## src/rtl/regfile_dump_if.sv

```systemverilog
// Beat stream carrying a dumped register value and its index.
// Valid/ready handshake toward the debug/trace path.
interface regfile_dump_if #(
  parameter int ADDRESS_WIDTH = 5,
  parameter int DATA_WIDTH    = 32
) ();
  logic                     valid;
  logic                     ready;
  logic [DATA_WIDTH-1:0]    data;
  logic [ADDRESS_WIDTH-1:0] index;
  logic                     last;

  modport master (
    output valid,
    output data,
    output index,
    output last,
    input  ready
  );

  modport slave (
    input  valid,
    input  data,
    input  index,
    input  last,
    output ready
  );
endinterface

```

## src/rtl/regfile_dump.sv

```systemverilog
// Register file read-out engine: walks every register through a
// spare async read port and streams index/value beats.
module regfile_dump #(
  parameter int ADDRESS_WIDTH = 5,
  parameter int DATA_WIDTH    = 32
) (
  input  logic                     clk,
  input  logic                     rst_n,
  input  logic                     start,
  output logic                     busy,
  output logic                     done,
  output logic [ADDRESS_WIDTH-1:0] rd_addr,
  input  logic [DATA_WIDTH-1:0]    rd_data,
  regfile_dump_if.master           dump
);

  typedef enum logic {
    IDLE,
    RUN
  } state_t;

  state_t state;
  state_t state_nx;

  logic [ADDRESS_WIDTH:0] ptr;
  logic                   exhausted;
  logic                   load;
  logic                   hs;
  logic                   fin;

  assign exhausted = ptr[ADDRESS_WIDTH];
  assign rd_addr   = ptr[ADDRESS_WIDTH-1:0];
  assign busy      = (state == RUN);
  assign hs        = dump.valid && dump.ready;
  assign load      = busy && !exhausted
                   && (!dump.valid || dump.ready);
  assign fin       = busy && hs && dump.last;

  // Next state: leave IDLE on start, return after the last beat.
  always_comb begin
    state_nx = state;
    unique case (state)
      IDLE: if (start) state_nx = RUN;
      RUN:  if (fin)   state_nx = IDLE;
      default: state_nx = IDLE;
    endcase
  end

  // State register.
  always_ff @(posedge clk) begin
    if (!rst_n) state <= IDLE;
    else        state <= state_nx;
  end

  // Pointer, output beat registers and the done pulse.
  always_ff @(posedge clk) begin
    if (!rst_n) begin
      ptr        <= '0;
      done       <= 1'b0;
      dump.valid <= 1'b0;
      dump.data  <= '0;
      dump.index <= '0;
      dump.last  <= 1'b0;
    end else begin
      done <= fin;
      if (state == IDLE && start) ptr <= '0;
      if (load) begin
        dump.data  <= rd_data;
        dump.index <= ptr[ADDRESS_WIDTH-1:0];
        dump.last  <= (ptr[ADDRESS_WIDTH-1:0]
                       == {ADDRESS_WIDTH{1'b1}});
        dump.valid <= 1'b1;
        ptr        <= ptr + 1'b1;
      end else if (hs) begin
        dump.valid <= 1'b0;
      end
    end
  end

endmodule

```

## src/flat_wrapper.sv

```systemverilog
// flat-port wrapper written by rule: the top's interface ports become plain ports
module regfile_dump_flat 
#(
  parameter int ADDRESS_WIDTH = 5,
  parameter int DATA_WIDTH    = 32
)
  (clk, rst_n, start, busy, done, rd_addr, rd_data, dump_valid, dump_data, dump_index, dump_last, dump_ready);
  regfile_dump_if #(.ADDRESS_WIDTH(ADDRESS_WIDTH), .DATA_WIDTH(DATA_WIDTH)) dump_i ();
  input  logic clk;
  input  logic rst_n;
  input  logic start;
  output logic busy;
  output logic done;
  output logic [ADDRESS_WIDTH-1:0] rd_addr;
  input  logic [DATA_WIDTH-1:0] rd_data;
  output wire logic [$bits(dump_i.valid)-1:0] dump_valid;
  output wire logic [$bits(dump_i.data)-1:0] dump_data;
  output wire logic [$bits(dump_i.index)-1:0] dump_index;
  output wire logic [$bits(dump_i.last)-1:0] dump_last;
  input wire logic [$bits(dump_i.ready)-1:0] dump_ready;
  assign dump_valid = dump_i.valid;
  assign dump_data = dump_i.data;
  assign dump_index = dump_i.index;
  assign dump_last = dump_i.last;
  assign dump_i.ready = dump_ready;
  regfile_dump #(.ADDRESS_WIDTH(ADDRESS_WIDTH), .DATA_WIDTH(DATA_WIDTH)) u_core (.clk(clk), .rst_n(rst_n), .start(start), .busy(busy), .done(done), .rd_addr(rd_addr), .rd_data(rd_data), .dump(dump_i));
endmodule
```

## config.mk

```make
export PLATFORM = asap7
export DESIGN_NAME = regfile_dump_flat
export DESIGN_NICKNAME = d
export VERILOG_FILES = /design/src/rtl/regfile_dump_if.sv /design/src/rtl/regfile_dump.sv /design/src/flat_wrapper.sv
export SDC_FILE = /design/constraint.sdc
export NUM_CORES = 1
export LEC_CHECK = 0
export BUFFER_PORTS_ARGS = -buffer_cell BUFx2_ASAP7_75t_R
export CAP_MARGIN = 20
export CORE_AREA = 1 1 9.1 9.3
export CORNER = TC
export DETAILED_ROUTE_END_ITERATION = 16
export DIE_AREA = 0 0 10.1 10.3
export MAX_ROUTING_LAYER = M5
export PLACE_DENSITY_LB_ADDON = 0.3
export SYNTH_ARGS = -nofsm -noshare
export SYNTH_HDL_FRONTEND = slang
export SYNTH_SLANG_ARGS = --single-unit
```

## constraint.sdc

```tcl
# times in ps, capacitances in fF
create_clock -name clk -period 215 [get_ports clk]
set_clock_uncertainty 5 [all_clocks]
set_input_delay 10.75 -clock clk [delete_from_list [all_inputs] [get_ports clk]]
set_output_delay 10.75 -clock clk [all_outputs]
set_load 1 [all_outputs]
```

Word level (Yosys, flattened, before mapping)

Index checks and enable logic that the tools add are counted.

Logic and storage cells: 28
Bits of input ports: 36
Register bits: 47

Reductions and logical operators: 11
$add $sub $neg: 1
Bitwise logic cells: 1
Equality and inequality tests: 1
Multiplexer cells: 7

Operators by type and width:

| operator                                                       | number |
|---|---|
| 6-bit 2-to-1 mux                                               | 2 |
| 6-bit by 1-bit adder with 6-bit output (second input constant) | 1 |
| 1-bit logical AND                                              | 6 |
| 5-bit equality test (second input constant)                    | 1 |
| 1-bit 2-to-1 mux                                               | 4 |
| 2-bit nonzero test                                             | 2 |
| 1-bit zero test                                                | 2 |
| 1-bit case mux with 2 select lines                             | 1 |
| 1-bit logical OR                                               | 1 |
| 1-bit NOT                                                      | 1 |

Logic depth before layout (Yosys ltp)

Gate-level depths: netlist of run 1.

Depth after elaboration: 5
Depth in mapped cells: 6
Gate-level depth less buffers: 4

Least setup slack after synthesis of run 1

No wires, ideal clock.

Path kind: register to register
From: register u_core.state, in the netlist u_core.busy
To: register u_core.dump.index[0] (netlist name)
Buffers on the path: 2
Period minus slack after synthesis: 232.4 ps
Cell stages (with the launch flop): 7
Setup time: 20.1 ps
Slack: -17.4 ps
Data required time: 189.9 ps
Arrival: 207.3 ps
Cell sequence: DFFHQNx1 -> INVx4 -> OA211x2 -> BUFx6f -> BUFx6f -> NAND2x1 -> OA211x2

Cells in the longest elaborated chain, start to end: 2

Ends and longest elaborated chain:

| what                   | line               | source |
|---|---|---|
| start, declared        | regfile_dump.sv:22 | `state_t state;` |
| start signal, assigned | regfile_dump.sv:52 | `else state <= state_nx;` |
| 1-bit logical AND      | regfile_dump.sv:35 | `assign load = busy && !exhausted` |
| 1-bit logical AND      | regfile_dump.sv:36 | `&& (!dump.valid \|\| dump.ready);` |

No other way between the ends.
A chain may end at the register's enable or synchronous reset.

Final worst setup path of run 1

From: register u_core.dump.valid (netlist name)
To: register u_core.dump.data[0] (netlist name)

Cells in the longest elaborated chain, start to end: 3

Ends and longest elaborated chain:

| what              | line |
|---|---|
| 1-bit zero test   | regfile_dump.sv:36 |
| 1-bit logical OR  | regfile_dump.sv:36 |
| 1-bit logical AND | regfile_dump.sv:36 |

No other way between the ends.

==> impl_metrics.yaml, run 1 <==
synthesis:
  synth_warnings: 1
  synth_area_leader_cell: "DFFHQNx1"
  ys_seq_elements: 47
  synthTopCellsByArea: "DFFHQNx1 (48%), OA211x2 (15%), OR2x2 (9.8%)"
  ys.flop_type: "DFFHQNx1"
  synth_cells: 223
  async_flop_share_pct: 0
  synthesis.nets: 259
  synth_area_sq_um: 28.5
  synth_cell_types: 20
  synthDominantCellAreaShare_pct: 48.1
  synth_seq_area_share_pct: 48.1
  avgSynthCellArea_sq_um: 0.128
cells_and_area:
  final_util_pct: 62.2
  drive_gt1_share_pct: 67.3
  multi_input_area_sq_um: 11.0
  mostFrequentLayoutCells: "BUFx2 (125), INVx1 (48), DFFHQNx1 (47), OA211x2 (37), OR2x2 (32)"
  final_cell_area_sq_um: 40.5
  area_delta_synth_final_pct: 42.3
  num-fill-cells: 347
  finalNetCount: 387
  diodes: 0
  final_cells: 412
  layout_commonest_cell: "BUFx2"
  seqCellArea_sq_um: 13.7
timing:
  max_slew_margin_pct: 78.7
  timing.hold.ws_ps: 8.57
  drv_slew: 0
  fin_ws_ps: -6.83
  finalSetupViolations: 36
  hold_violations: 0
  worst_pin_slew_ps: 68.0
  timing.fmax_mhz: 4510
  period_share_pct: 103
  rsz0062_at_grt: "true"
  period_minus_slack_ps: 222
route:
  ant_nets: 0
  vias: 2327
  routed_wl_microns: 606
  first_pass_iters: 2
  drt_iter0_drc: 21
  drc: 0
  via_per_inst: 5.65
  wl_per_cell_microns: 1.47
grt:
  grt_pass1_vias: 2317
  gr-usage-m2_pct: 14.9
  grt_busiest_layer: "M2"
  grt-ovfl-total: 0
  grt_util_m3_pct: 14.6
  use_m4_pct: 2.67
  grt_pass1_wl_microns: 988
  grt_max_degree: 24
  grt_usage_pct: 9.42
cts:
  cts_buffers: 5
  clock-sinks: 47
  cts_setup_buffers: 0
  cts-htree-levels: 2
  path_clk_slew_ps: 42
  root_buffer: "BUFx2"
  clkLatencyLatePin_ps: 56
  tritoncts: "done"
  cts_buffer_depth: 2
place:
  port_buffers: 81
  place_congestion: 0.545
  hpwlAfterDp_microns: 427
  dpl_cell_area_sq_um: 36.6
  dp.cells: 364
status:
  outcome: "finished with violations"
  violations: "negative setup slack"
flow_run:
  max-cap-violations: 0
setup_path:
  crit_buf_inv: 1
  critical_path.startpoint_type: "flop"
  critical-path-top-delay-family: "simple AND/OR/NAND/NOR gates"
  arrival_ps: 274
  path_class: "reg2reg"
  path_max_fanout: 16
  crit_path_top_delay_cell: "DFFHQNx1"
  max_stage_delay_ps: 72
  cp-end-kind: "flop"
  required_ps: 267
  path_cells: "NOR2x2, OR3x1, BUFx4f, OR2x2, OA211x2"
min_path:
  hp-class: "in2reg"
floorplanning:
  fp.dieH_microns: 10.3
  initial_utilization_pct: 43.7
  io_pins: 82
  dieArea_sq_um: 104
  coreArea_sq_um: 65.2
  rows: 30
  die_x_microns: 10.1
power:
  p_total_uw: 546
  cellPowerDensity_nw_per_um2: 13500
  leakagePower_uw: 0.0386
  max-vdd-ir-drop_mv: 4.54
[sequential cells by signal (all words and copies together) (netlist names)]
name               flops
u_core.dump.data      32
u_core.ptr             6
u_core.dump.index      5
u_core.busy            1
u_core.done            1
u_core.dump.last       1
u_core.dump.valid      1
[routing by layer]
| layer | wire length (microns) | share of wire (%) |
|---|---|---|
| M4 | 48 | 7.9 |
| M7 | 0 | 0 |
| M5 | 37 | 6.1 |
| M3 | 286 | 47 |
| M6 | 0 | 0 |
| M2 | 233 | 38 |
[cell families (layout without fill, tap and decap cells)]
kind of cell	Yosys count	after routing	share of synthesized area [%]
DFF	47	47	48.1
and+or+nand+nor	52	52	16.4
buffers and inverters	69	198	13.7
AOI/OAI and AO/OA	55	55	21.8
[worst reg2reg max path: stages (launching register included)]
cell and delay [ps]:
DFFHQNx1 72, NOR2x2 15, OR3x1 35, BUFx4f 31
OR2x2 30, OA211x2 34
[cell usage after synthesis (all sizes together), types with 2 or more instances]
cell type,instances
INV,50
DFFHQN,47
OA211,37
OR2,32
BUF,19
AND2,7
AO21,7
OA21,7
NAND2,5
AND4,2
AO32,2
OR3,2
[timing repair]
| action | 4_1_cts | 5_1_grt |
|---|---|---|
| resized for setup | 5 | 3 |
| endpoints found under the hold margin | 41 | 0 |
| pin swaps | 10 | 10 |
| cloned | 1 | 0 |
| endpoints found under the setup margin | 37 | 38 |
| hold buffers | 39 | 0 |
[worst paths after layout]
| path | from | end | slack [ps] | cells past startpoint |
|---|---|---|---|---|
| worst min-delay path | rst_n | u_core.ptr[0] | 9 | 4 |
| worst max register to register | u_core.dump.valid | u_core.dump.data[0] | -7 | 5 |
| worst min register to register | u_core.ptr[4] | u_core.ptr[4] | 66 | 2 |
| worst max-delay path | u_core.dump.valid | u_core.dump.data[0] | -7 | 5 |
[final cells by class]
class | instances | share of cell area, %
Multi-Input combinational cell | 107 | 27.1
Clock buffer | 7 | 1.69
Sequential cell | 47 | 33.8
Clock inverter | 1 | 0.180
Timing Repair Buffer | 140 | 27.3
Tap cell | 60 | 4.31
Inverter | 50 | 5.54
[where the power goes]
group / switching, uW / internal, uW / leakage, uW
clock network: 82.9 / 53.7 / 0.000861
registers: 6.19 / 278 / 0.0106
logic: 50.1 / 74.4 / 0.0271
[stage by stage]
stage / worst slack (ps) / setup TNS [ps]
finish: -6.83 / -176
global route: -11.8 / -336
CTS: -6.58 / -179
detailed placement: -4.26 / -54.3
global placement: -1.87 / -21.2
floorplan: -14.6 / -274
No activity file was read; power rests on OpenSTA's default activity.
==> run 2, diff against run 1 <==
Settings changed: CORE_AREA 1 1 9.1 9.3 to 1 1 8.9 9.1, CTS_BUF_LIST set to BUFx4_ASAP7_75t_R BUFx8_ASAP7_75t_R, DIE_AREA 0 0 10.1 10.3 to 0 0 9.9 10.1, RECOVER_POWER set to 25.
==> run 2 against run 1 <==
  * The flow still finishes with violations (negative setup slack)
  * Register-to-register slack about the same
  * Critical path depth decreased by 1
  * Final cell count decreased by 2.2%
  * Worst hold slack got worse by 8.1 ps
  * Clock power about the same
  * Setup slack got worse by 0.49 ps
  * Maximum frequency decreased by 0.22%
  * Via count decreased by 0.95%
==> impl_metrics.yaml, run 2 (synthesized netlist as in run 1, its figures left out) <==
route:
  drc: 0
  routed_wl_microns: 612
  via_per_inst: 5.72
  wl_m4_microns: 48
  drt_iter0_drc: 63
  vias: 2305
  wl_per_cell_microns: 1.52
  drt-m2-wl_microns: 237
  dr_wl_m3_microns: 285
  ant_nets: 0
  first_pass_iters: 3
  top_layer: "M5"
cts:
  clkLatencyLatePin_ps: 57
  clock-sinks: 47
  root_buffer: "BUFx4"
  tritoncts: "done"
  cts_buffers: 5
  cts-htree-levels: 2
  path_clk_slew_ps: 27
  cts_buffer_depth: 2
grt:
  grt_pass1_wl_microns: 951
  grt-ovfl-total: 0
  grt_usage_pct: 9.72
  grt_max_degree: 33
  grt_pass1_vias: 2138
power:
  combPwrFrac_pct: 22.0
  cellPowerDensity_nw_per_um2: 13600
  p_seq_share_pct: 52.6
  clockPowerShare_pct: 25.3
  p_sw_share_pct: 25.5
  leakagePower_uw: 0.0377
  max-vdd-ir-drop_mv: 3.94
  internal_power_uw: 404
  switchingPower_uw: 138
floorplanning:
  dieArea_sq_um: 100
  fp.dieH_microns: 10.1
  coreArea_sq_um: 61.3
  io_pins: 82
  initial_utilization_pct: 46.5
  rows: 29
  die_x_microns: 9.90
setup_path:
  path_cells: "OR3x1, BUFx6f, OR2x2, OA211x2"
  cp-end-kind: "flop"
  path_class: "reg2reg"
  crit_path_top_delay_cell: "DFFHQNx1"
  path_max_fanout: 21
  max_stage_delay_ps: 72
  required_ps: 265
  arrival_ps: 272
  critical_path.startpoint_type: "flop"
cells_and_area:
  area_delta_synth_final_pct: 39.4
  diodes: 0
  largest_register_ffs: 32
  largestRegisters: "u_core.dump.data (32), u_core.ptr (6), u_core.dump.index (5)"
  regMostFlops: "u_core.dump.data"
  mostFrequentLayoutCells: "BUFx2 (115), INVx1 (48), DFFHQNx1 (47), OA211x2 (38), OR2x2 (32)"
  layout_commonest_cell: "BUFx2"
  finalNetCount: 380
  drive_gt1_share_pct: 66.4
timing:
  period_minus_slack_ps: 222
  finalSetupViolations: 32
  period_share_pct: 103
  worst_pin_slew_ps: 68.0
  max_slew_margin_pct: 78.7
  rsz0062_at_grt: "true"
  fin_ws_ps: -7.33
  hold_violations: 0
  timing.fmax_mhz: 4500
  timing.hold.ws_ps: 0.440
  drv_slew: 0
place:
  port_buffers: 81
  dp_slack_ps: -15.0
  place_congestion: 0.524
  hpwlAfterDp_microns: 415
min_path:
  hp-class: "in2reg"
status:
  violations: "negative setup slack"
  outcome: "finished with violations"
flow_run:
  max-cap-violations: 0
==> run 2: metrics by stage <==
stage	cells	cell area (sq um)	setup TNS (ps)	util, %	total power [uW]
after floorplan	223	28.7	-274	-	365
after global placement	357	35.9	-282	58.5	401
after detailed placement	357	35.9	-352	58.5	401
after CTS	390	38.7	-25.9	63.1	541
after global routing	403	39.7	-256	64.8	559
final	403	39.7	-124	64.8	542
==> run 2: cell type report <==
type                            instances  area, sq um
Clock buffer                            6        0.612
Clock inverter                          2        0.146
Fill cell                             338         21.6
Inverter                               50         2.25
Multi-Input combinational cell        108         11.1
Sequential cell                        47         13.7
Tap cell                               58         1.69
Timing Repair Buffer                  132         10.3
==> run 2: timing repair <==
item,CTS,global route
setup buffers,3,0
gates resized for setup,2,5
endpoints found under the setup margin,33,37
hold buffers,21,13
gates cloned,1,0
hold endpoints to repair,24,13
pin swaps,17,3
==> run 2: worst paths after layout <==
check                              startpoint              endpoint  slack [ps]  cells past startpoint
worst min-delay path              rd_data[29]  u_core.dump.data[29]         0.4                      3
worst max register to register    u_core.busy   u_core.dump.data[9]          -7                      4
worst max-delay path              u_core.busy   u_core.dump.data[9]          -7                      4
worst min register to register  u_core.ptr[4]         u_core.ptr[4]          70                      2
==> run 2: power by group through the flow <==
stage / clock network, uW / logic, uW / registers, uW
floorplan: 0 / 69.1 / 296
global placement: 0 / 105 / 296
detailed placement: 0 / 105 / 296
CTS: 140 / 115 / 285
global route: 147 / 126 / 286
finish: 137 / 120 / 285
==> run 2: layer usage <==
metal  track usage, %  vias to the layer above
M6                  -                        0
M3               14.2                      137
M1                  -                      953
M7                  -                        -
M5               3.49                        0
M2               16.0                     1162
M4               2.92                       53
==> run 2: critical path, delay by kind of cell, from the launching register on <==
| kind | cells | cell delay (ps) |
|---|---|---|
| DFF | 1 | 72 |
| buffers and inverters | 1 | 28 |
| AOI/OAI and AO/OA | 1 | 34 |
| and+or+nand+nor | 2 | 74 |
